--- config.mk ---
export PLATFORM = asap7
export DESIGN_NAME = pulse_scheduler_flat
export DESIGN_NICKNAME = d
export VERILOG_FILES = /design/src/rtl/pulse_scheduler_if.sv /design/src/rtl/pulse_scheduler.sv /design/src/flat_wrapper.sv
export SDC_FILE = /design/constraint.sdc
export NUM_CORES = 1
export LEC_CHECK = 0
export BUFFER_PORTS_ARGS = -buffer_cell BUFx4_ASAP7_75t_R
export CAP_MARGIN = 20
export CORE_AREA = 3 3 11.8 12
export CORNER = BC
export CTS_CLUSTER_SIZE = 14
export DETAILED_ROUTE_END_ITERATION = 7
export DIE_AREA = 0 0 14.8 15
export GPL_TIMING_DRIVEN = 0
export PLACE_DENSITY_LB_ADDON = 0.25
export SLEW_MARGIN = 10
export SYNTH_ARGS = -nofsm -noshare
export SYNTH_HDL_FRONTEND = slang
export SYNTH_SLANG_ARGS = --single-unit
--- constraint.sdc ---
# times in ps, capacitances in fF
create_clock -name CLK -period 550 [get_ports CLK]
set_clock_uncertainty 10 [all_clocks]
set_input_delay 55 -clock CLK [delete_from_list [all_inputs] [get_ports CLK]]
set_output_delay 55 -clock CLK [all_outputs]
set_load 2 [all_outputs]
--- src/rtl/pulse_scheduler_if.sv ---
// pulse_scheduler_if: request/grant and phase-flag bundle
// between the requesting logic and the pulse scheduler.
interface pulse_scheduler_if #(
   parameter int NREQ = 4,
   parameter int CW   = 8
);
   logic [NREQ-1:0] REQ;
   logic [CW-1:0]   PRE_LEN;
   logic [CW-1:0]   PULSE_LEN;
   logic [CW-1:0]   GAP_LEN;
   logic [NREQ-1:0] GNT;
   logic [NREQ-1:0] OWNER;
   logic            DONE;
   logic            BUSY;
   logic            IDLE;
   logic            PRE_PULSE;
   logic            PULSE;

   modport master (
      output REQ, PRE_LEN, PULSE_LEN, GAP_LEN,
      input  GNT, OWNER, DONE, BUSY,
      input  IDLE, PRE_PULSE, PULSE
   );

   modport slave (
      input  REQ, PRE_LEN, PULSE_LEN, GAP_LEN,
      output GNT, OWNER, DONE, BUSY,
      output IDLE, PRE_PULSE, PULSE
   );
endinterface

--- src/rtl/pulse_scheduler.sv ---
// pulse_scheduler: round-robin owner of one pulse resource,
// sequencing IDLE -> PRE_PULSE -> PULSE -> GAP per grant.
module pulse_scheduler #(
   parameter int NREQ = 4,
   parameter int CW   = 8
) (
   input logic             CLK,
   input logic             RSTN,
   pulse_scheduler_if.slave bus
);
   localparam int PW = (NREQ > 1) ? $clog2(NREQ) : 1;

   typedef enum logic [3:0] {
      S_IDLE  = 4'b0001,
      S_PRE   = 4'b0010,
      S_PULSE = 4'b0100,
      S_GAP   = 4'b1000
   } state_t;

   state_t          state;
   logic [PW-1:0]   ptr;
   logic [CW-1:0]   cnt;
   logic [CW-1:0]   pul_s;
   logic [CW-1:0]   gap_s;
   logic [CW-1:0]   pre_s;
   logic [NREQ-1:0] gnt;
   logic [NREQ-1:0] owner;
   logic            done;

   logic [NREQ-1:0] win;
   logic [PW-1:0]   win_idx;
   logic [PW-1:0]   idx;
   logic [PW-1:0]   nxt_ptr;
   logic            found;

   // Zero-length phases still occupy one cycle.
   function automatic logic [CW-1:0] len_m1(input logic [CW-1:0] l);
      return (l == '0) ? '0 : l - 1'b1;
   endfunction

   // Phase flags come straight from the one-hot state register.
   assign bus.IDLE      = state[0];
   assign bus.PRE_PULSE = state[1];
   assign bus.PULSE     = state[2];
   assign bus.BUSY      = ~state[0];
   assign bus.GNT       = gnt;
   assign bus.OWNER     = owner;
   assign bus.DONE      = done;

   // First set request at or after the pointer, wrapping.
   always_comb begin
      win     = '0;
      win_idx = '0;
      idx     = '0;
      found   = 1'b0;
      for (int k = 0; k < NREQ; k++) begin
         idx = PW'((int'(ptr) + k) % NREQ);
         if (!found && bus.REQ[idx]) begin
            found   = 1'b1;
            win     = '0;
            win[idx] = 1'b1;
            win_idx = idx;
         end
      end
      nxt_ptr = (win_idx == PW'(NREQ - 1)) ? '0 : win_idx + 1'b1;
   end

   // Phase sequencer with latched lengths and registered outputs.
   always_ff @(posedge CLK or negedge RSTN) begin
      if (!RSTN) begin
         state <= S_IDLE;
         ptr   <= '0;
         cnt   <= '0;
         pre_s <= '0;
         pul_s <= '0;
         gap_s <= '0;
         gnt   <= '0;
         owner <= '0;
         done  <= 1'b0;
      end else begin
         case (state)
            S_IDLE: begin
               if (found) begin
                  state <= S_PRE;
                  gnt   <= win;
                  owner <= win;
                  ptr   <= nxt_ptr;
                  pre_s <= bus.PRE_LEN;
                  pul_s <= bus.PULSE_LEN;
                  gap_s <= bus.GAP_LEN;
                  cnt   <= len_m1(bus.PRE_LEN);
               end
            end
            S_PRE: begin
               gnt <= '0;
               if (cnt == '0) begin
                  state <= S_PULSE;
                  cnt   <= len_m1(pul_s);
                  done  <= (pul_s <= CW'(1));
               end else begin
                  cnt <= cnt - 1'b1;
               end
            end
            S_PULSE: begin
               if (cnt == '0) begin
                  done  <= 1'b0;
                  owner <= '0;
                  if (gap_s != '0) begin
                     state <= S_GAP;
                     cnt   <= gap_s - 1'b1;
                  end else begin
                     state <= S_IDLE;
                  end
               end else begin
                  cnt  <= cnt - 1'b1;
                  done <= (cnt == CW'(1));
               end
            end
            S_GAP: begin
               if (cnt == '0) state <= S_IDLE;
               else           cnt   <= cnt - 1'b1;
            end
            default: begin
               state <= S_IDLE;
               gnt   <= '0;
               owner <= '0;
               done  <= 1'b0;
            end
         endcase
      end
   end
endmodule

--- src/flat_wrapper.sv ---
// flat-port wrapper written by rule: the top's interface ports become plain ports
module pulse_scheduler_flat 
#(
   parameter int NREQ = 4,
   parameter int CW   = 8
)
  (CLK, RSTN, bus_REQ, bus_PRE_LEN, bus_PULSE_LEN, bus_GAP_LEN, bus_GNT, bus_OWNER, bus_DONE, bus_BUSY, bus_IDLE, bus_PRE_PULSE, bus_PULSE);
  pulse_scheduler_if #(.NREQ(NREQ), .CW(CW)) bus_i ();
  input logic CLK;
  input logic RSTN;
  input wire logic [$bits(bus_i.REQ)-1:0] bus_REQ;
  input wire logic [$bits(bus_i.PRE_LEN)-1:0] bus_PRE_LEN;
  input wire logic [$bits(bus_i.PULSE_LEN)-1:0] bus_PULSE_LEN;
  input wire logic [$bits(bus_i.GAP_LEN)-1:0] bus_GAP_LEN;
  output wire logic [$bits(bus_i.GNT)-1:0] bus_GNT;
  output wire logic [$bits(bus_i.OWNER)-1:0] bus_OWNER;
  output wire logic [$bits(bus_i.DONE)-1:0] bus_DONE;
  output wire logic [$bits(bus_i.BUSY)-1:0] bus_BUSY;
  output wire logic [$bits(bus_i.IDLE)-1:0] bus_IDLE;
  output wire logic [$bits(bus_i.PRE_PULSE)-1:0] bus_PRE_PULSE;
  output wire logic [$bits(bus_i.PULSE)-1:0] bus_PULSE;
  assign bus_i.REQ = bus_REQ;
  assign bus_i.PRE_LEN = bus_PRE_LEN;
  assign bus_i.PULSE_LEN = bus_PULSE_LEN;
  assign bus_i.GAP_LEN = bus_GAP_LEN;
  assign bus_GNT = bus_i.GNT;
  assign bus_OWNER = bus_i.OWNER;
  assign bus_DONE = bus_i.DONE;
  assign bus_BUSY = bus_i.BUSY;
  assign bus_IDLE = bus_i.IDLE;
  assign bus_PRE_PULSE = bus_i.PRE_PULSE;
  assign bus_PULSE = bus_i.PULSE;
  pulse_scheduler #(.NREQ(NREQ), .CW(CW)) u_core (.CLK(CLK), .RSTN(RSTN), .bus(bus_i));
endmodule
==> flow_summary.json, run 1 <==
{
  "grt_pass1_wl_microns": 1203,
  "synth_seq_cells": 39,
  "layoutNonFillerInstCount": 423,
  "cts_buffers": 5,
  "grt_pass1_vias": 2477,
  "dr.pass1.iters": 3,
  "htree_levels": 2,
  "wl_microns": 771,
  "final.fill_count": 429,
  "dp.cells": 415,
  "track_usage_pct": 4.181,
  "p_clk_share_pct": 8.8,
  "syn_area_sq_um": 37.97,
  "cts.sinks": 39,
  "crit_end": "u_core.cnt[1]",
  "fin_ws_ps": 304.7,
  "powerDensity_nw_per_um2": 17160,
  "hold_viol_final": 0,
  "clockBufferDepth": 2,
  "overflow": 0,
  "wire_per_inst_microns": 1.823,
  "fin_crit_sh_pct": 44.60,
  "die-area_sq_um": 222.0,
  "seq_power_share_pct": 29.3,
  "die_x_microns": 14.80,
  "netlist_instances": 271,
  "p_int_uw": 471.5,
  "crit_arrival_ps": 267,
  "drtAntennaViolNets": 0,
  "layout_common_cells": "BUFx4 (42), DFFASRHQNx1 (39), TIEHIx1 (39)",
  "nNetsFinal": 388,
  "drive_gt1_share_pct": 31.20,
  "ys_types": 36,
  "place_ws_ps": 287.3,
  "placed_cell_area_sq_um": 45.78,
  "fmax_mhz": 4077,
  "cts_resized": 0,
  "finalInstanceArea_sq_um": 46.63,
  "yosysWarnings": 1,
  "critical_path_required_ps": 572,
  "area_delta_synth_final_pct": 22.81,
  "coreArea_sq_um": 75.58,
  "cts_setup_buffers": 0,
  "r2r-start": "u_core.gap_s[1]",
  "slew_headroom_pct": 75.73,
  "switching_power_uw": 328.5,
  "pin_count": 43,
  "fin_util_pct": 61.69,
  "period_minus_slack_ps": 245.3,
  "switching_share_pct": 41.06,
  "reg2regPathDepth": 8,
  "clk_latency_ps": 41,
  "layout_commonest_cell": "BUFx4",
  "ir_drop_uv": 3978,
  "setup.worst_path.start": "u_core.gap_s[1]",
  "syn_avg_cell_area_sq_um": 0.1401,
  "grt_max_degree": 40,
  "port_buffers": 42,
  "setup-tns-final_ps": 0,
  "via_count": 2754,
  "rr_endpoint": "u_core.cnt[1]",
  "rrSetupSlack_ps": 305,
  "hold_buffers": 0,
  "critical_path_class": "flop to flop",
  "die_h_microns": 15,
  "critPathCaptureType": "flop",
  "drv_slew": 0,
  "p_comb_share_pct": 61.9,
  "worst_slew_pin_slew_ps": 77.65,
  "crit_fanout": 10,
  "rows": 32,
  "drc": 0,
  "place_congestion": 0.5721,
  "start_util_pct": 50.23,
  "setup_viol": 0,
  "antenna_cells": 0,
  "clk_root_buffer_cell": "BUFx2",
  "drt-initial-drc-count": 37,
  "viasPerCell": 6.511,
  "startpoint_type": "flop",
  "status": "finished, final reports clean",
  "max_cap_viol_count": 0,
  "yosysSeqAreaShare_pct": 38.94,
  "cts_tree": "done",
  "hold_class": "input pin to asynchronous set/reset pin",
  "dp_hpwl_microns": 641.9,
  "rsz0062_at_grt": "false",
  "clk_pin_slew_ps": 30,
  "power.static_leakage_uw": 0.02349
}
## registers in the layout, indices dropped and copies added (netlist names)
signal,flops
u_core.bus.DONE,1
u_core.ptr,2
u_core.state,4
u_core.cnt,8
u_core.gap_s,8
u_core.bus.OWNER,4
u_core.pul_s,8
u_core.bus.GNT,4
## cell usage after synthesis
| library cell | number | area (sq um) |
|---|---|---|
| OR2x2 | 3 | 0.2624 |
| OAI21x1 | 13 | 1.516 |
| AND2x2 | 8 | 0.6998 |
| DFFASRHQNx1 | 39 | 14.78 |
| OR4x1 | 5 | 0.5103 |
| INVx1 | 29 | 1.268 |
| BUFx3 | 5 | 0.4374 |
| BUFx6f | 1 | 0.1458 |
| AO222x2 | 1 | 0.1750 |
| AO22x2 | 2 | 0.2916 |
| AOI22x1 | 4 | 0.5832 |
| BUFx2 | 7 | 0.5103 |
| OA211x2 | 1 | 0.1166 |
| AO22x1 | 2 | 0.2624 |
| INVx3 | 2 | 0.1458 |
| OA21x2 | 13 | 1.327 |
| AO211x2 | 1 | 0.2333 |
| AO32x1 | 6 | 0.6998 |
| AO221x1 | 6 | 0.8748 |
| AND4x1 | 12 | 1.225 |
| TIEHIx1 | 1 | 0.04374 |
| AOI21x1 | 10 | 1.166 |
| AO21x2 | 1 | 0.1021 |
| NOR2x1 | 19 | 1.662 |
| AND3x1 | 5 | 0.4374 |
| AND5x1 | 2 | 0.2333 |
| NAND3x1 | 1 | 0.1604 |
| AO21x1 | 34 | 2.974 |
| AOI211x1 | 3 | 0.5249 |
| NAND2x1 | 12 | 1.050 |
| OA22x2 | 1 | 0.1458 |
| BUFx12f | 1 | 0.2624 |
| OAI22x1 | 1 | 0.1458 |
| XNOR2x2 | 15 | 2.406 |
| NOR3x1 | 2 | 0.3208 |
| OR3x1 | 3 | 0.2624 |
## power groups by stage
stage	sequential (uW)	combinational (uW)	clock, uW
global route	239	518	73.9
global placement	237	493	0
detailed placement	238	498	0
finish	234	495	70.6
CTS	234	498	70.9
floorplan	231	427	0
## per-stage QoR
step,power (uW),hold WS (ps)
3_5_place_dp,735.5,28.39
2_1_floorplan,658.0,19.21
4_1_cts,803.6,13.43
5_1_grt,830.9,11.65
6_report,800.0,9.857
3_3_place_gp,730.0,27.91
## metal layers
layer | routed length, microns | GRT usage [%] | vias to the layer above
M1 | - | - | 1093
M4 | 92 | 2.246 | 33
M2 | 258 | 8.146 | 1500
M7 | 0 | 0 | -
M3 | 369 | 8.113 | 128
M6 | 0 | 0 | 0
M5 | 50 | 1.961 | 0
## final cells by class
type / count / area (sq um) / share of cell area, %
Tap cell: 64 / 1.866 / 4.003
Clock buffer: 7 / 0.7727 / 1.657
Tie cell: 39 / 1.706 / 3.659
Timing Repair Buffer: 42 / 4.287 / 9.193
Clock inverter: 1 / 0.07290 / 0.1563
Buffer: 14 / 1.356 / 2.908
Multi-Input combinational cell: 186 / 20.37 / 43.68
Inverter: 31 / 1.414 / 3.033
Sequential cell: 39 / 14.78 / 31.71
## worst min-delay path by stage
stage	startpoint	end	slack, ps
3_3_place_gp	u_core.bus.OWNER[3]	u_core.bus.OWNER[3]	28
6_report	RSTN	u_core.cnt[2]	10
2_1_floorplan	RSTN	u_core.state[0]	19
3_5_place_dp	u_core.bus.OWNER[2]	u_core.bus.OWNER[2]	28
4_1_cts	RSTN	u_core.cnt[1]	13
5_1_grt	RSTN	u_core.cnt[2]	12
## critical path: stages (launching register included)
cell and delay [ps]:
DFFASRHQNx1 62, AND5x1 40, AND3x1 32, NAND3x1 10
AO21x2 27, INVx3 10, BUFx12f 15, AO21x1 12
AO22x2 15
## kinds of logic after synthesis
family,after synthesis,share of synthesized area (%)
buffers and inverters,45,7.296
XOR/XNOR,15,6.336
AND/OR/NAND/NOR,72,17.97
other,1,0.1152
AO/OA/AOI/OAI,99,29.34
flip-flops,39,38.94
No activity file was read; power rests on OpenSTA's default activity.
==> run 2, diff against run 1 <==
ABC_AREA = 1   (was not set)
CORE_AREA = 3 3 12.7 12.9   (was 3 3 11.8 12)
DIE_AREA = 0 0 15.7 15.9   (was 0 0 14.8 15)
clock period = 240 ps   (was 550 ps; I/O delays follow)
==> run 2 against run 1 <==
Compared with the run above: the run now ends with setup timing unresolved; synthesized area grew 23%; clock power is 69% higher; highest routed layer unchanged; die area is 12% higher; combinational power grew to 4.0 times the previous value; clock-buffer cell count is 2 lower; non-clock buffer count rose by 57; via count increased by 30%; critical path depth rose by 4; fmax fell by 1.4%; register-to-register slack worse by 310 ps.
==> flow_summary.json, run 2 <==
{
  "period_minus_slack_ps": 248.9,
  "place_ws_ps": -35.00,
  "cts_buffers": 5,
  "start_util_pct": 51.06,
  "coreArea_sq_um": 91.34,
  "status": "finished with violations",
  "synth.most_common_cell": "NOR2x1",
  "clockBufferDepth": 2,
  "syn_avg_cell_area_sq_um": 0.1247,
  "fmax_mhz": 4018,
  "layoutNonFillerInstCount": 593,
  "critical_path_class": "flop to flop",
  "synth_top_cells_by_area": "DFFASRHQNx1 (32%), OAI21x1 (12%), NOR2x1 (11%)",
  "critPathTopFamily": "compound AO/OA/AOI/OAI gates",
  "cp_slowest_cell": "DFFASRHQNx1",
  "dp_hpwl_microns": 775.4,
  "grt_pass1_wl_microns": 1591,
  "wire_per_inst_microns": 1.728,
  "worst_slew_pin_slew_ps": 133.9,
  "drt-initial-drc-count": 24,
  "yosysWarnings": 1,
  "top_regs": "u_core.cnt x8, u_core.gap_s x8, u_core.pul_s x8",
  "clk_latency_ps": 41,
  "clk_root_buffer_cell": "BUFx2",
  "die_x_microns": 15.70,
  "synth_seq_cells": 39,
  "reg2regPathDepth": 12,
  "synthFlopType": "DFFASRHQNx1",
  "fin_ws_ps": -8.888,
  "synth_top_area_share_pct": 31.70,
  "hold-path-cell-count": 3,
  "track_usage_pct": 4.844,
  "antenna_cells": 0,
  "dr.pass1.iters": 3,
  "cp.depth": 12,
  "hold_viol_final": 0,
  "powerDensity_nw_per_um2": 42040,
  "drive_gt1_share_pct": 36.90,
  "crit_arrival_ps": 266,
  "pin_count": 43,
  "power.static_leakage_uw": 0.03502,
  "critical_path_required_ps": 257,
  "setup_viol": 25,
  "hold_class": "input pin to flop",
  "clk_pin_slew_ps": 27,
  "cts.sinks": 39,
  "dp.cells": 524,
  "violations": "setup timing",
  "drc": 0,
  "slew_headroom_pct": 58.15,
  "die-area_sq_um": 249.6,
  "slowest_delay_ps": 46,
  "ys_types": 29,
  "synth_common_cells": "NOR2x1 (59), NAND2x1 (52), OAI21x1 (48)",
  "ir_drop_uv": 10780,
  "port_buffers": 42,
  "yosysSeqAreaShare_pct": 31.70,
  "cp_common_cell": "OAI21x1",
  "nNetsFinal": 553,
  "yosys.area.top_type": "DFFASRHQNx1",
  "fin_crit_sh_pct": 103.7,
  "drv_slew": 0,
  "grt_max_degree": 39,
  "layout_common_cells": "OAI21x1 (48), NOR2x1 (47), BUFx2 (45)",
  "crit_buf_inv": 3,
  "wl_microns": 1025,
  "async_reset_ff_share_pct": 100.0,
  "drtAntennaViolNets": 0,
  "max_cap_viol_count": 0,
  "rows": 35,
  "grt_pass1_vias": 3330,
  "rsz0062_at_grt": "true",
  "viasPerCell": 6.044,
  "startpoint_type": "flop",
  "cp_cell_sequence": "BUFx6f -> BUFx12f -> NAND2x2 -> OAI21x1 -> NOR2x2 -> OAI21x1 -> NOR2x2 -> NOR2x2 -> OAI21x1 -> BUFx6f -> NAND2x2 -> OAI21x1",
  "die_h_microns": 15.90,
  "final.fill_count": 468,
  "critPathCaptureType": "flop",
  "via_count": 3584,
  "cts_tree": "done",
  "overflow": 0,
  "htree_levels": 2,
  "layout_commonest_cell": "OAI21x1",
  "place_congestion": 0.5402,
  "netlist_instances": 374,
  "area_delta_synth_final_pct": 33.20,
  "syn_area_sq_um": 46.64,
  "crit_fanout": 7
}
[run 2: cell types whose count changed after synthesis, sizes merged, moves of 10 or more]
cell | before | now
OAI21 | 13 | 48
NOR2 | 19 | 65
XOR2 | 0 | 14
AO21 | 35 | 24
NAND2 | 12 | 55
XNOR2 | 15 | 1
INV | 31 | 47
OA21 | 13 | 3
[run 2: cells by family after synthesis]
| family | Yosys count | share of synthesized area [%] |
|---|---|---|
| AND/OR/NAND/NOR | 165 | 33.26 |
| XOR/XNOR | 15 | 5.158 |
| flip-flops | 39 | 31.70 |
| buffers and inverters | 56 | 6.690 |
| other | 1 | 0.09378 |
| AO/OA/AOI/OAI | 98 | 23.10 |
[run 2: worst paths after layout]
check	start	slack, ps	to
worst min-delay path	bus_GAP_LEN[4]	2	u_core.gap_s[4]
worst max-delay path	u_core.ptr[0]	-9	u_core.cnt[2]
min in group asynchronous	RSTN	13	u_core.state[0]
worst min register to register	u_core.bus.DONE	30	u_core.bus.DONE
worst max register to register	u_core.ptr[0]	-9	u_core.cnt[2]
max in group asynchronous	RSTN	146	u_core.gap_s[4]
[run 2: power by group]
group | leakage (uW) | internal, uW | switching [uW] | total (uW)
combinational | 0.0303 | 891 | 1080 | 1970
sequential | 0.00437 | 394 | 126 | 520
clock | 0.000332 | 33.5 | 85.2 | 119
total | 0.0350 | 1320 | 1290 | 2610
[run 2: layout make-up]
cell class              count  area (sq um)  share of cell area, %
multi-input cells         278         30.03                  48.35
flip-flops and latches     39         14.78                  23.80
repair buffers            104         9.667                  15.56
inverters                  47         2.172                  3.497
well taps                  70         2.041                  3.286
tie cells                  39         1.706                  2.746
plain buffers               9         1.196                  1.924
clock buffers               5        0.3645                 0.5867
clock inverters             2        0.1604                 0.2582
[run 2: timing repair]
| item | in CTS | in global routing |
|---|---|---|
| cloned | 2 | 1 |
| gates resized for setup | 4 | 29 |
| hold buffers | 30 | 6 |
| setup buffers | 11 | 12 |
| pin swaps | 3 | 11 |
| hold endpoints to repair | 55 | 6 |
| endpoints found under the setup margin | 32 | 35 |
[run 2: metal layers]
layer	wire length [microns]	GRT usage, %
M5	44	1.583
M2	369	10.20
M6	0	0
M4	97	2.074
M7	0	0
M3	514	9.646
[run 2: metrics by stage]
stage | util [%] | setup TNS, ps | area (sq um) | hold WS (ps) | power, uW
after floorplan | - | -49.30 | 48.49 | -11.79 | 1923
after global placement | 60.02 | -321.8 | 54.82 | 27.69 | 2105
after detailed placement | 60.02 | -392.6 | 54.82 | 27.75 | 2124
after CTS | 64.41 | -37.06 | 58.83 | 0.02037 | 2364
after global routing | 68.01 | -344.3 | 62.13 | 1.047 | 2714
final | 68.01 | -84.22 | 62.13 | 1.515 | 2612
[run 2: worst reg2reg max path, stage by stage, from the launching register on]
cell	delay (ps)
DFFASRHQNx1	46
BUFx6f	20
BUFx12f	16
NAND2x2	10
OAI21x1	14
NOR2x2	13
OAI21x1	15
NOR2x2	12
NOR2x2	14
OAI21x1	26
BUFx6f	23
NAND2x2	11
OAI21x1	6
==> run 3, diff against run 2 <==
BUFFER_PORTS_ARGS = -buffer_cell BUFx2_ASAP7_75t_R   (was -buffer_cell BUFx4_ASAP7_75t_R)
SETUP_SLACK_MARGIN = 2.0   (was not set)
clock period = 300 ps   (was 240 ps; I/O delays follow)
==> run 3 against run 2 <==
Compared with the run above: the run ends with hold timing unresolved; largest cell class unchanged; global-route usage decreased by 0.39 points; first-iteration DRC count increased by 58%; sequential power decreased by 21%; worst setup slack improved by 30 ps; core utilization decreased by 7.1 points; clock power decreased by 20%; clock-buffer cell count unchanged; sequential share of layout area increased by 2.8 points; combinational power decreased by 36%; die area unchanged; total power decreased by 33%; non-clock buffer count decreased by 39.
==> flow_summary.json, run 3 (synthesis results as in run 2) <==
{
  "drtAntennaViolNets": 0,
  "nNetsFinal": 514,
  "dp.cells": 524,
  "cp_slowest_cell": "DFFASRHQNx1",
  "grt_pass1_wl_microns": 1469,
  "critPathCaptureType": "flop",
  "critical_path_class": "flop to flop",
  "track_usage_pct": 4.452,
  "crit_fanout": 10,
  "layoutNonFillerInstCount": 554,
  "port_buffers": 42,
  "use_m2_pct": 9.847,
  "place_ws_ps": 18.09,
  "slowest_delay_ps": 46,
  "max_cap_viol_count": 0,
  "drc": 0,
  "clk_latency_ps": 41,
  "wl_microns": 909,
  "htree_levels": 2,
  "top_regs": "u_core.cnt x8, u_core.gap_s x8, u_core.pul_s x8",
  "cts_buffers": 5,
  "dr.pass1.iters": 3,
  "clockBufferDepth": 2,
  "grt_pass1_vias": 3114,
  "power.static_leakage_uw": 0.02897,
  "rows": 35,
  "clk_root_buffer_cell": "BUFx2",
  "layout_common_cells": "BUFx2 (75), NOR2x1 (59), NAND2x1 (52)",
  "cp_cell_sequence": "BUFx6f -> BUFx12f -> NAND2x1 -> OAI21x1 -> NOR2x2 -> OAI21x1 -> NOR2x2 -> NOR2x2 -> OAI21x1 -> BUFx6f -> NAND2x2 -> OAI21x1",
  "antenna_cells": 0,
  "fmax_mhz": 3582,
  "violations": "hold timing",
  "viasPerCell": 6.092,
  "powerDensity_nw_per_um2": 31660,
  "setup_viol": 0,
  "die_x_microns": 15.70,
  "ir_drop_uv": 6841,
  "top_usage_layer": "M2",
  "die_h_microns": 15.90,
  "cts_tree": "done",
  "period_minus_slack_ps": 279.2,
  "cts.sinks": 39,
  "area_delta_synth_final_pct": 19.26,
  "layout_commonest_cell": "BUFx2",
  "fin_crit_sh_pct": 93.07,
  "drt-initial-drc-count": 38,
  "setup-tns-final_ps": 0,
  "startpoint_type": "flop",
  "slew_headroom_pct": 56.50,
  "wire_per_inst_microns": 1.641,
  "reg2regPathDepth": 12,
  "grt_max_degree": 40,
  "start_util_pct": 51.06,
  "die-area_sq_um": 249.6,
  "hold_viol_final": 12,
  "worst_slew_pin_slew_ps": 139.2,
  "critical_path_required_ps": 317,
  "place_congestion": 0.5366,
  "drv_slew": 0,
  "clk_pin_slew_ps": 28,
  "rsz0062_at_grt": "false",
  "cp_common_cell": "OAI21x1",
  "status": "finished with violations",
  "coreArea_sq_um": 91.34,
  "grt_util_m3_pct": 8.586,
  "grtUsagem4_pct": 1.948,
  "drive_gt1_share_pct": 26.65,
  "via_count": 3375,
  "dp_hpwl_microns": 760.4,
  "fin_ws_ps": 20.80,
  "overflow": 0,
  "crit_arrival_ps": 296,
  "pin_count": 43,
  "hold_class": "input pin to asynchronous set/reset pin",
  "worst_hold_slack_ps": -4.674
}
[run 3: timing repair]
item                                    CTS  global route
endpoints found under the setup margin    0             6
hold buffers                             16             7
setup buffers                             0             0
hold endpoints to repair                 16             7
gates resized for setup                   0             1
[run 3: final timing paths]
check,slack [ps],from,endpoint
min in group CLK,0.4,bus_GAP_LEN[7],u_core.gap_s[7]
worst min-delay path,-5,RSTN,u_core.bus.OWNER[3]
worst max register to register,21,u_core.ptr[0],u_core.cnt[7]
max in group asynchronous,226,RSTN,u_core.state[0]
worst max-delay path,21,u_core.ptr[0],u_core.cnt[7]
worst min register to register,30,u_core.bus.DONE,u_core.bus.DONE
[run 3: cell type report]
| type | instances | area, sq um |
|---|---|---|
| Buffer | 9 | 1.006 |
| Clock buffer | 5 | 0.3645 |
| Clock inverter | 2 | 0.1604 |
| Fill cell | 546 | 35.72 |
| Inverter | 47 | 2.129 |
| Multi-Input combinational cell | 278 | 28.69 |
| Sequential cell | 39 | 14.78 |
| Tap cell | 70 | 2.041 |
| Tie cell | 39 | 1.706 |
| Timing Repair Buffer | 65 | 4.739 |
[run 3: critical path: cells and delay by family, from the launching register on]
family,cells,cell delay [ps]
AO/OA/AOI/OAI,4,75
buffers and inverters,3,63
flip-flops,1,46
AND/OR/NAND/NOR,5,64
[run 3: per-stage QoR]
step                hold WS [ps]  power [uW]  util, %  area, sq um
floorplan                 -5.792        1529        -        48.30
detailed placement         29.33        1671    58.47        53.41
finish                    -4.674        1761    60.89        55.62
CTS                       0.6415        1768    60.32        55.10
global placement           29.19        1657    58.47        53.41
global route             0.03398        1837    60.89        55.62
[run 3: power breakdown]
| part | total, uW | internal (uW) | switching, uW | leakage [uW] |
|---|---|---|---|---|
| logic | 1260 | 505 | 752 | 0.0243 |
| clock network | 95.3 | 26.8 | 68.5 | 0.000332 |
| registers | 409 | 315 | 93.4 | 0.00437 |
[run 3: routing by layer]
layer	routed length (microns)	part of all wire, %
M2	353	39
M6	0	0
M3	422	46
M5	35	3.9
M4	97	11
M7	0	0
